File: src/rtl/secuenciador_de_instrucciones.sv
// rtl/secuenciador_de_instrucciones.sv - instruction sequencer FSM for an 8-bit accumulator core
//
// Sequences fetch, IR load, decode, execute, store and halt for a tiny 8-opcode
// machine. A per-request wait counter turns a bus that never acknowledges into
// a sticky ERROR state.
//
// Ports:
//   i_Timming                    system clock, rising edge
//   i_Rst                        asynchronous active-low reset
//   i_Instruccion[2:0]           opcode from the instruction register
//   i_Direccionamiento_inmediato immediate / jump / store address from the IR
//   i_Zero                       ALU zero flag (used by JZ)
//   i_Mem_Ack                    memory acknowledge for the current request
//   i_Pausa                      holds off new fetch requests while high
//   i_Continuar                  restarts execution from HALT
//   o_PC[7:0]                    program counter
//   o_Direccion[7:0]             memory address (PC in FETCH, immediate in MEM_WR, else 0)
//   o_Mem_Req / o_Escribe_Mem    memory request and its write qualifier
//   o_Carga_IR                   instruction register load enable
//   o_ALU_Op[1:0]                00 add, 01 sub
//   o_Sel_Inmediato              register write source is the immediate
//   o_Escribe_Reg                register write enable
//   o_Halt / o_Error             halted / sticky bus timeout
//   o_Estado[2:0]                current state encoding

module secuenciador_de_instrucciones (
    input  logic       i_Timming,
    input  logic       i_Rst,
    input  logic [2:0] i_Instruccion,
    input  logic [7:0] i_Direccionamiento_inmediato,
    input  logic       i_Zero,
    input  logic       i_Mem_Ack,
    input  logic       i_Pausa,
    input  logic       i_Continuar,
    output logic [7:0] o_PC,
    output logic [7:0] o_Direccion,
    output logic       o_Mem_Req,
    output logic       o_Escribe_Mem,
    output logic       o_Carga_IR,
    output logic [1:0] o_ALU_Op,
    output logic       o_Sel_Inmediato,
    output logic       o_Escribe_Reg,
    output logic       o_Halt,
    output logic       o_Error,
    output logic [2:0] o_Estado
);

    typedef enum logic [2:0] {
        S_FETCH   = 3'b000,
        S_CARGA   = 3'b001,
        S_DECODE  = 3'b010,
        S_EXECUTE = 3'b011,
        S_MEM_WR  = 3'b100,
        S_HALT    = 3'b101,
        S_ERROR   = 3'b110
    } estado_t;

    localparam logic [2:0] OP_NOP   = 3'b000;
    localparam logic [2:0] OP_LDI   = 3'b001;
    localparam logic [2:0] OP_ADD   = 3'b010;
    localparam logic [2:0] OP_SUB   = 3'b011;
    localparam logic [2:0] OP_JMP   = 3'b100;
    localparam logic [2:0] OP_JZ    = 3'b101;
    localparam logic [2:0] OP_STORE = 3'b110;
    localparam logic [2:0] OP_HALT  = 3'b111;

    estado_t    estado;
    logic [7:0] pc;
    logic [3:0] wait_cnt;

    always_ff @(posedge i_Timming or negedge i_Rst) begin
        if (!i_Rst) begin
            estado   <= S_FETCH;
            pc       <= 8'h00;
            wait_cnt <= 4'h0;
        end else begin
            case (estado)
                S_FETCH: begin
                    // A paused fetch issues no request, so the timeout does not run.
                    if (!i_Pausa) begin
                        if (i_Mem_Ack) begin
                            estado   <= S_CARGA;
                            wait_cnt <= 4'h0;
                        end else if (wait_cnt == 4'hF) begin
                            estado <= S_ERROR;
                        end else begin
                            wait_cnt <= wait_cnt + 4'h1;
                        end
                    end
                end
                S_CARGA: begin
                    pc     <= pc + 8'h01;
                    estado <= S_DECODE;
                end
                S_DECODE: begin
                    estado <= S_EXECUTE;
                end
                S_EXECUTE: begin
                    // Counter is cleared here so both FETCH and MEM_WR start from zero.
                    wait_cnt <= 4'h0;
                    estado   <= S_FETCH;
                    case (i_Instruccion)
                        OP_JMP:   pc <= i_Direccionamiento_inmediato;
                        OP_JZ:    if (i_Zero) pc <= i_Direccionamiento_inmediato;
                        OP_STORE: estado <= S_MEM_WR;
                        OP_HALT:  estado <= S_HALT;
                        default:  ;
                    endcase
                end
                S_MEM_WR: begin
                    // Ack in the same cycle the counter saturates still completes the store.
                    if (i_Mem_Ack) begin
                        estado   <= S_FETCH;
                        wait_cnt <= 4'h0;
                    end else if (wait_cnt == 4'hF) begin
                        estado <= S_ERROR;
                    end else begin
                        wait_cnt <= wait_cnt + 4'h1;
                    end
                end
                S_HALT: begin
                    wait_cnt <= 4'h0;
                    if (i_Continuar) estado <= S_FETCH;
                end
                S_ERROR: begin
                    estado <= S_ERROR;
                end
                default: begin
                    estado <= S_ERROR;
                end
            endcase
        end
    end

    // Outputs decode from state; only EXECUTE looks at the opcode. Everything is
    // also gated by reset so strobes drop the instant i_Rst goes low.
    always_comb begin
        o_Direccion     = 8'h00;
        o_Mem_Req       = 1'b0;
        o_Escribe_Mem   = 1'b0;
        o_Carga_IR      = 1'b0;
        o_ALU_Op        = 2'b00;
        o_Sel_Inmediato = 1'b0;
        o_Escribe_Reg   = 1'b0;
        o_Halt          = 1'b0;
        o_Error         = 1'b0;
        if (i_Rst) begin
            case (estado)
                S_FETCH: begin
                    o_Direccion = pc;
                    o_Mem_Req   = ~i_Pausa;
                end
                S_CARGA: begin
                    o_Carga_IR = 1'b1;
                end
                S_EXECUTE: begin
                    case (i_Instruccion)
                        OP_LDI: begin
                            o_Escribe_Reg   = 1'b1;
                            o_Sel_Inmediato = 1'b1;
                        end
                        OP_ADD: begin
                            o_ALU_Op      = 2'b00;
                            o_Escribe_Reg = 1'b1;
                        end
                        OP_SUB: begin
                            o_ALU_Op      = 2'b01;
                            o_Escribe_Reg = 1'b1;
                        end
                        OP_NOP:  ;
                        default: ;
                    endcase
                end
                S_MEM_WR: begin
                    o_Direccion   = i_Direccionamiento_inmediato;
                    o_Mem_Req     = 1'b1;
                    o_Escribe_Mem = 1'b1;
                end
                S_HALT:  o_Halt  = 1'b1;
                S_ERROR: o_Error = 1'b1;
                default: ;
            endcase
        end
    end

    assign o_PC     = pc;
    assign o_Estado = estado;

endmodule

File: config.mk
export PLATFORM = asap7
export DESIGN_NAME = secuenciador_de_instrucciones
export DESIGN_NICKNAME = d
export VERILOG_FILES = /design/src/rtl/secuenciador_de_instrucciones.sv
export SDC_FILE = /design/constraint.sdc
export NUM_CORES = 1
export LEC_CHECK = 0
export BUFFER_PORTS_ARGS = -buffer_cell BUFx2_ASAP7_75t_R
export CAP_MARGIN = 20
export CORE_AREA = 2 2 8.8 9
export CORNER = TC
export DETAILED_ROUTE_END_ITERATION = 7
export DIE_AREA = 0 0 10.8 11
export GPL_ROUTABILITY_DRIVEN = 0
export PLACE_DENSITY = 0.66
export SLEW_MARGIN = 20
export SYNTH_ARGS = -nofsm -noshare
export SYNTH_HDL_FRONTEND = slang
export SYNTH_SLANG_ARGS = --single-unit
File: constraint.sdc
# times in ps, capacitances in fF
create_clock -name i_Timming -period 330 [get_ports i_Timming]
set_clock_uncertainty 15 [all_clocks]
set_input_delay 66 -clock i_Timming [delete_from_list [all_inputs] [get_ports i_Timming]]
set_output_delay 66 -clock i_Timming [all_outputs]
set_load 2 [all_outputs]
==> impl_metrics.toml, run 1 <==
[outcome]
status = "finished, final reports clean"

[setup_path]
endpoint_kind = "output port"
cp-start-kind = "register"
cp_max_fo = 5
worstSetupPathType = "reg2out"
crit_arrival_ps = 242
rrSetupSlack_ps = 44
crit_required_ps = 249

[timing]
period_minus_slack_ps = 322.8
worstMarginPinSlew_ps = 92.27
finalCritPeriodShare = 0.9781
relSlewSlack = 0.7116
drv_slew = 0
rsz0062_at_grt = "false"
clock.fmax_ghz = 3.098
hold_viol = 0
setup_viol = 0

[power]
power_frac_seq = 0.243
pwr_density_cell_nw_per_um2 = 17740
p_switching_w = 0.0001915
vdd_drop_max_mv = 3.257
switching_share = 0.4550
combPwrFrac = 0.662
p_clk_frac = 0.096
leakagePower_nw = 18.04
p_int_w = 0.0002294

[clock_tree]
cts.path.max_buffers = 2
cts_root_buf = "BUFx2"
clock_sinks = 15
cts_buffers = 3
cts_tree = "built"
clk_latency_ps = 44
htree_levels = 1
clk_pin_slew_ps = 27

[yosys]
avgSynthCellArea_sq_um = 0.1225
ys_seq_elements = 15
ys_types = 26
synth_cells = 145
ys_warn_count = 1
syn_area_sq_um = 17.76
synth-seq-area-share = 0.3202

[flow_run]
cap_viol_max_count = 0

[cells_and_area]
n_antenna_cell = 0
mostFrequentLayoutCells = "BUFx2, AO21x1, INVx1, DFFASRHQNx1, TIEHIx1"
postLayoutCellArea_sq_um = 23.74
drive_above_1_share = 0.3990
final_util = 0.5252
syn2layout_area_growth_pct = 33.66
nNetsFinal = 226
mostFrequentLayoutCell = "BUFx2"

[hold_path]
hp-class = "in2async"

[floorplan]
core_sq_um = 45.20
die_area_sq_um = 118.8
initial_utilization = 0.3929
pin_count = 45
dieHeight_microns = 11
die_w_microns = 10.80
std_cell_rows = 25

[placement]
dpl_cell_area_sq_um = 22.60
dp_hpwl_microns = 382.4
port-buffer-count = 43

[grt]
overflow = 0
grt_max_degree = 15
grt_usage = 0.04717
grt_pass1_wl_microns = 730
grt_pass1_vias = 1469

[routing]
first_pass_iters = 2
postRouteAntennaNets = 0
post_drt_wl_per_cell_microns = 1.822
wl_m4_microns = 65
vias = 1634
wl_microns = 470
drc_errors = 0
dr_wl_m3_microns = 226
wirelength_m2_microns = 161
viasPerCell = 6.333
drtIter0Drc = 20
==> cell families (layout without fill, tap and decap cells) <==
family          count (synthesis)  in the layout  synth area share
compound gates                 52             52            0.3300
buf+inv                        27             76           0.09195
flops                          15             15            0.3202
other cells                     2             16          0.004926
simple gates                   49             49            0.2529
==> critical path: stages (launching register included) <==
cell and delay [ps]:
DFFASRHQNx1 80, INVx2 26, AND3x2 39, AND4x1 31, BUFx2 22
==> Yosys cell counts <==
cell type,number,area share
NOR2x1,10,0.049
AND4x1,7,0.040
INVx2,3,0.0099
OA211x2,4,0.026
AO32x1,2,0.013
OR3x1,8,0.039
OAI21x1,4,0.026
NAND2x1,3,0.015
AO211x2,1,0.013
AO221x2,2,0.018
OA21x2,7,0.040
OR5x1,1,0.0066
AO22x1,11,0.081
BUFx2,3,0.012
AND3x1,14,0.069
AO21x1,17,0.084
NOR3x1,1,0.0090
TIEHIx1,1,0.0025
BUFx3,5,0.025
DFFASRHQNx1,15,0.32
INVx1,15,0.037
AND2x2,5,0.025
BUFx6f,1,0.0082
AOI22x1,1,0.0082
TIELOx1,1,0.0025
AOI21x1,3,0.020
==> per-layer routing <==
layer,share of wire,track usage,up-vias
M1,-,-,632
M4,0.14,0.02398,20
M7,0,0,-
M2,0.34,0.09527,860
M6,0,0,0
M3,0.48,0.09518,122
M5,0.036,0.01477,0
==> power groups by stage <==
stage | sequential [W] | combinational, W | clock (W)
floorplan | 0.0000992 | 0.000214 | 0
detailed placement | 0.000104 | 0.000261 | 0
global placement | 0.000104 | 0.000259 | 0
finish | 0.000102 | 0.000279 | 0.0000403
global route | 0.000104 | 0.000294 | 0.0000420
CTS | 0.000101 | 0.000267 | 0.0000407
==> layout make-up <==
type | instances | area [sq um]
Sequential cell | 15 | 5.686
Tie cell | 16 | 0.6998
Clock buffer | 4 | 0.4228
Fill cell | 255 | 21.46
Inverter | 18 | 0.8311
Multi-Input combinational cell | 101 | 10.50
Timing Repair Buffer | 54 | 4.141
Tap cell | 50 | 1.458
==> metrics by stage <==
stage | setup WS, ps | TNS, ps | cells | total power (W) | hold slack [ps]
2_1_floorplan | 39.63 | 0 | 159 | 0.0003136 | 29.84
3_3_place_gp | 30.27 | 0 | 248 | 0.0003627 | 47.23
3_5_place_dp | 25.44 | 0 | 248 | 0.0003656 | 47.96
4_1_cts | -0.6239 | -0.6239 | 254 | 0.0004088 | 14.22
5_1_grt | 0.1433 | 0 | 258 | 0.0004397 | 14.79
6_report | 7.243 | 0 | 258 | 0.0004210 | 14.67
==> worst paths after layout <==
check | from | end | cells after the start
worst min register to register | o_PC[5]$_DFFE_PN0P_ | o_PC[5]$_DFFE_PN0P_ | 1
max in group asynchronous | i_Rst | o_PC[1]$_DFFE_PN0P_ | 3
min in group i_Timming | i_Direccionamiento_inmediato[5] | o_PC[5]$_DFFE_PN0P_ | 3
worst min-delay path | i_Rst | o_Estado[2]$_DFFE_PN0P_ | 2
worst max register to register | o_Estado[1]$_DFFE_PN0P_ | o_PC[3]$_DFFE_PN0P_ | 5
worst max-delay path | o_Estado[0]$_DFFE_PN0P_ | o_ALU_Op[0] | 4
==> sequential cells by signal, summed over array words and instances (netlist names) <==
signal    flops
o_Estado      3
o_PC          8
wait_cnt      4
==> timing repair <==
| item | 4_1_cts | 5_1_grt |
|---|---|---|
| endpoints found under the hold margin | 2 | 0 |
| resized for setup | 2 | 3 |
| endpoints found under the setup margin | 11 | 11 |
| hold buffers | 1 | 0 |
| setup buffers | 1 | 4 |
No activity file was read; power rests on OpenSTA's default activity.
==> run 2: changes to the inputs <==
--- a/config.mk
+++ b/config.mk
@@ -12,7 +12,6 @@
 export DETAILED_ROUTE_END_ITERATION = 7
 export DIE_AREA = 0 0 10.8 11
 export GPL_ROUTABILITY_DRIVEN = 0
-export PLACE_DENSITY = 0.66
 export SLEW_MARGIN = 20
 export SYNTH_ARGS = -nofsm -noshare
 export SYNTH_HDL_FRONTEND = slang
==> impl_metrics.toml, run 2 (synthesis gave the netlist of run 1 again) <==
[clock_tree]
cts_buffers = 3
cts_root_buf = "BUFx2"
clk_pin_slew_ps = 30
clock_sinks = 15
htree_levels = 1
hold_buffers = 0
clk_latency_ps = 44
cts_tree = "built"
cts.path.max_buffers = 2

[setup_path]
worstReg2RegEnd = "wait_cnt[1]$_DFFE_PN0P_"
endpoint_kind = "output port"
worstSetupPathType = "reg2out"
startpoint = "o_Estado[1]$_DFFE_PN0P_"
rr_worst_depth = 7
cp_max_fo = 8
path_cells = "BUFx3 > AND4x2 > AO22x1 > BUFx2"
rrSetupSlack_ps = 40
crit_arrival_ps = 243
cp-start-kind = "register"
crit_slowest_cell = "DFFASRHQNx1"
crit_required_ps = 249
r2r-start = "o_Estado[1]$_DFFE_PN0P_"
endpoint = "o_Direccion[1]"
slowest_delay_ps = 76

[timing]
fin_ws_ps = 6.485
hold_viol = 0
finalCritPeriodShare = 0.9803
worstMarginPinSlew_ps = 89.04
relSlewSlack = 0.7217
setup_viol = 0
period_minus_slack_ps = 323.5
clock.fmax_ghz = 3.091
drv_slew = 0

[routing]
wl_m4_microns = 47
drc_errors = 0
drtIter0Drc = 90
vias = 1688
post_drt_wl_per_cell_microns = 1.885
postRouteAntennaNets = 0
viasPerCell = 6.492
dr_wl_m3_microns = 235
first_pass_iters = 3
wirelength_m2_microns = 186
wl_microns = 490

[grt]
overflow = 0
grt_pass1_vias = 1475
grt_max_degree = 15
grt_usage = 0.04759
grt_pass1_wl_microns = 734

[power]
power.total_w = 0.0004324
vdd_drop_max_mv = 3.762
pwr_density_cell_nw_per_um2 = 17870
leakagePower_nw = 19.00

[cells_and_area]
drive_above_1_share = 0.4190
fill_cells = 264
nNetsFinal = 228
n_antenna_cell = 0
syn2layout_area_growth_pct = 36.29
mostFrequentLayoutCell = "BUFx2"
mostFrequentLayoutCells = "BUFx2, AO21x1"
largest_reg_flops = 8
postLayoutCellArea_sq_um = 24.20

[floorplan]
pin_count = 45
std_cell_rows = 25
dieHeight_microns = 11
die_area_sq_um = 118.8
die_w_microns = 10.80
initial_utilization = 0.3929
core_sq_um = 45.20

[placement]
dpl_cell_area_sq_um = 22.77
port-buffer-count = 43
dp_hpwl_microns = 388.1
place_ws_ps = 37.56

[hold_path]
hp-class = "in2async"

[flow_run]
cap_viol_max_count = 0

[outcome]
status = "finished, final reports clean"
==> run 2: changes by cell type in the layout (fill, tap and decap cells not counted), sizes merged <==
cell and change:
AND3 +1, BUF +1
==> run 2: final cells by class <==
| class | count | area [sq um] | area share |
|---|---|---|---|
| multi-input cells | 102 | 10.80 | 0.4464 |
| flip-flops and latches | 15 | 5.686 | 0.2349 |
| repair buffers | 55 | 4.301 | 0.1777 |
| well taps | 50 | 1.458 | 0.06024 |
| inverters | 18 | 0.8311 | 0.03434 |
| tie cells | 16 | 0.6998 | 0.02892 |
| clock buffers | 4 | 0.4228 | 0.01747 |
==> run 2: critical path: cells and delay by family, from the launching register on <==
family                 cells  cell delay, ps
DFF                        1              76
buffers and inverters      2              48
and+or+nand+nor            1              47
AOI/OAI and AO/OA          1              26
==> run 2: routing by layer <==
metal	vias up	part of all wire	global-route usage
M1	638	-	-
M5	0	0.043	0.01615
M7	-	0	0
M6	0	0	0
M2	915	0.38	0.1039
M4	29	0.096	0.01807
M3	106	0.48	0.09314
==> run 2: how the worst min path moves through the flow <==
stage / start / end / slack [ps] / cells after the start
6_report: i_Rst / o_PC[0]$_DFFE_PN0P_ / 18 / 2
5_1_grt: i_Rst / o_PC[7]$_DFFE_PN0P_ / 17 / 2
4_1_cts: i_Rst / o_PC[7]$_DFFE_PN0P_ / 16 / 2
3_5_place_dp: o_PC[5]$_DFFE_PN0P_ / o_PC[5]$_DFFE_PN0P_ / 50 / 1
3_3_place_gp: o_PC[5]$_DFFE_PN0P_ / o_PC[5]$_DFFE_PN0P_ / 48 / 1
2_1_floorplan: i_Rst / o_Estado[0]$_DFFE_PN0P_ / 30 / 0
==> run 2: power by group <==
| part | internal (W) | leakage [nW] | switching [W] |
|---|---|---|---|
| sequential | 0.0000775 | 2.47 | 0.0000234 |
| combinational | 0.000135 | 16.0 | 0.000155 |
| clock | 0.0000220 | 0.512 | 0.0000191 |
| total | 0.000235 | 19.0 | 0.000197 |
==> run 2: stage by stage <==
step	hold WS (ps)	std cells	setup TNS [ps]	util
after CTS	16.24	257	0	0.5219
final	17.77	260	0	0.5355
after global placement	47.99	250	0	0.5039
after global routing	16.60	260	-0.5894	0.5355
after detailed placement	50.14	250	0	0.5039
after floorplan	29.84	159	0	-
==> run 2: timing repair <==
action                     CTS  global route
gates resized for setup      3            12
gates cloned                 0             1
setup buffers                3             2
pin swaps                    0             3
setup endpoints to repair   11            11
==> run 3: changes to the inputs <==
--- a/config.mk
+++ b/config.mk
@@ -5,14 +5,16 @@
 export SDC_FILE = /design/constraint.sdc
 export NUM_CORES = 1
 export LEC_CHECK = 0
+export ABC_AREA = 1
 export BUFFER_PORTS_ARGS = -buffer_cell BUFx2_ASAP7_75t_R
 export CAP_MARGIN = 20
-export CORE_AREA = 2 2 8.8 9
+export CORE_AREA = 2 2 9.4 9.6
 export CORNER = TC
 export DETAILED_ROUTE_END_ITERATION = 7
-export DIE_AREA = 0 0 10.8 11
+export DIE_AREA = 0 0 11.4 11.6
 export GPL_ROUTABILITY_DRIVEN = 0
 export SLEW_MARGIN = 20
 export SYNTH_ARGS = -nofsm -noshare
 export SYNTH_HDL_FRONTEND = slang
 export SYNTH_SLANG_ARGS = --single-unit
+export TNS_END_PERCENT = 5
==> impl_metrics.toml, run 3 <==
[clock_tree]
cts_tree = "built"
cts_buffers = 3
clk_latency_ps = 46
cts_root_buf = "BUFx2"
htree_levels = 1
hold_buffers = 0
clk_pin_slew_ps = 31
clock_sinks = 15
cts.path.max_buffers = 2

[timing]
setup_viol = 0
rsz0062_at_grt = "true"
period_minus_slack_ps = 324.1
finalCritPeriodShare = 0.9822
worstMarginPinSlew_ps = 61.79
hold_viol = 0
clock.fmax_ghz = 3.085
relSlewSlack = 0.8069
tns_ps = 0
drv_slew = 0

[hold_path]
hp-class = "in2async"

[routing]
wl_microns = 496
postRouteAntennaNets = 0
dr_wl_m3_microns = 242
first_pass_iters = 2
drc_errors = 0
wirelength_m2_microns = 197
post_drt_wl_per_cell_microns = 1.693
viasPerCell = 5.863
vias = 1718
drtIter0Drc = 29
wl_m4_microns = 30

[cells_and_area]
mostFrequentLayoutCell = "BUFx2"
largest_reg_flops = 8
nNetsFinal = 257
drive_above_1_share = 0.3515
mostFrequentLayoutCells = "BUFx2, INVx1, NAND2x1, NOR2x1, OAI21x1"
n_antenna_cell = 0
syn2layout_area_growth_pct = 32.26
final_util = 0.5158
fill_cells = 326

[floorplan]
core_sq_um = 53.54
dieHeight_microns = 11.60
std_cell_rows = 27
die_w_microns = 11.40
pin_count = 45
initial_utilization = 0.3900
die_area_sq_um = 132.2

[yosys]
synth_commonest_cells = "INVx1, NAND2x1, NOR2x1, OAI21x1, DFFASRHQNx1"
post-synth-top-count-cell = "INVx1"
ys_types = 31
ys_warn_count = 1
synthArstFlopShare = 1.000
ys_seq_elements = 15
syn_area_sq_um = 20.88
synth_cells = 169
synth-seq-area-share = 0.2723
synth_ff_type = "DFFASRHQNx1"
synthTopCellsByArea = "DFFASRHQNx1, OAI21x1, NAND2x1, NOR2x1, AOI21x1"
yosys.area.top_type_share = 0.2723
avgSynthCellArea_sq_um = 0.1235
synth.largest_area_cell = "DFFASRHQNx1"

[grt]
grt_usage = 0.04627
grt_max_degree = 14
grt_pass1_vias = 1624
grt_pass1_wl_microns = 808
overflow = 0

[power]
leakagePower_nw = 21.20
power.total_w = 0.0004841
pwr_density_cell_nw_per_um2 = 17530
vdd_drop_max_mv = 4.113

[setup_path]
cp-start-kind = "register"
crit_arrival_ps = 243
rrSetupSlack_ps = 39
crit_required_ps = 249
rr_worst_depth = 9
endpoint_kind = "output port"
path_cells = "BUFx6f > BUFx12f > AND3x4 > AO32x1 > BUFx2"
cp_max_fo = 9
slowest_delay_ps = 65
worstReg2RegEnd = "o_Estado[0]$_DFFE_PN0P_"
worstSetupPathType = "reg2out"
crit_slowest_cell = "DFFASRHQNx1"
r2r-start = "o_Estado[0]$_DFFE_PN0P_"

[flow_run]
cap_viol_max_count = 0

[placement]
dp_hpwl_microns = 408.8
port-buffer-count = 43

[outcome]
status = "finished, final reports clean"
## run 3: cell types whose count changed after synthesis, sizes merged, moves of 9 or more
cell | previous run | this run
AOI21 | 3 | 13
NAND2 | 3 | 23
NOR2 | 10 | 20
AO22 | 11 | 0
OAI21 | 4 | 18
INV | 18 | 27
## run 3: repair_timing
action,CTS,global route
pin swaps,1,4
setup buffers,4,1
gates cloned,0,0
endpoints found under the setup margin,11,11
resized for setup,1,8
## run 3: cells by family (layout without fill, tap and decap cells)
family | Yosys count | after routing | share of synthesized area
other | 2 | 16 | 0.004190
and+or+nand+nor | 67 | 67 | 0.3373
buffers and inverters | 32 | 88 | 0.09707
xor gates and xnor gates | 3 | 3 | 0.02304
AOI/OAI and AO/OA | 50 | 50 | 0.2661
DFF | 15 | 15 | 0.2723
## run 3: through the flow
step / setup WS (ps) / std cells / instance area (sq um) / hold slack, ps
after floorplan: 27.44 / 183 / 21.49 / 29.84
after global placement: 31.79 / 284 / 26.40 / 53.30
after detailed placement: 29.96 / 284 / 26.40 / 53.63
after CTS: 0.08996 / 292 / 27.16 / 19.00
after global routing: -1.076 / 293 / 27.61 / 19.61
final: 5.890 / 293 / 27.61 / 19.07
## run 3: per-layer routing
layer	up-vias	track usage	part of all wire
M1	684	-	-
M2	919	0.09596	0.40
M3	81	0.09541	0.49
M4	34	0.01644	0.060
M5	0	0.01595	0.050
M6	0	0	0
M7	-	0	0
## run 3: cell type report
class	count	area, sq um	area share
clock buffers	4	0.2916	0.01056
inverters	27	1.385	0.05016
multi-input cells	120	13.31	0.4820
flip-flops and latches	15	5.686	0.2059
well taps	54	1.575	0.05702
tie cells	16	0.6998	0.02534
repair buffers	57	4.666	0.1690
## run 3: worst max-delay path by stage
stage | from | endpoint | depth (start not counted)
after global placement | o_Estado[0]$_DFFE_PN0P_ | o_Estado[2]$_DFFE_PN0P_ | 7
after floorplan | o_Estado[0]$_DFFE_PN0P_ | o_ALU_Op[0] | 6
final | o_Estado[0]$_DFFE_PN0P_ | o_Direccion[7] | 5
after CTS | o_Estado[0]$_DFFE_PN0P_ | o_Direccion[7] | 5
after global routing | o_Estado[0]$_DFFE_PN0P_ | o_Direccion[7] | 5
after detailed placement | o_Estado[0]$_DFFE_PN0P_ | o_Estado[0]$_DFFE_PN0P_ | 7
## run 3: power by group
part	switching [W]	total [W]	internal, W
clock network	0.0000192	0.0000315	0.0000124
logic	0.000207	0.000353	0.000146
registers	0.0000214	0.0000995	0.0000781
## run 3: worst max-delay path: cells and delay by family, from the launching register on
kind / cells / cell delay [ps]
AOI/OAI and AO/OA: 1 / 32
and+or+nand+nor: 1 / 30
DFF: 1 / 65
buffers and inverters: 3 / 69
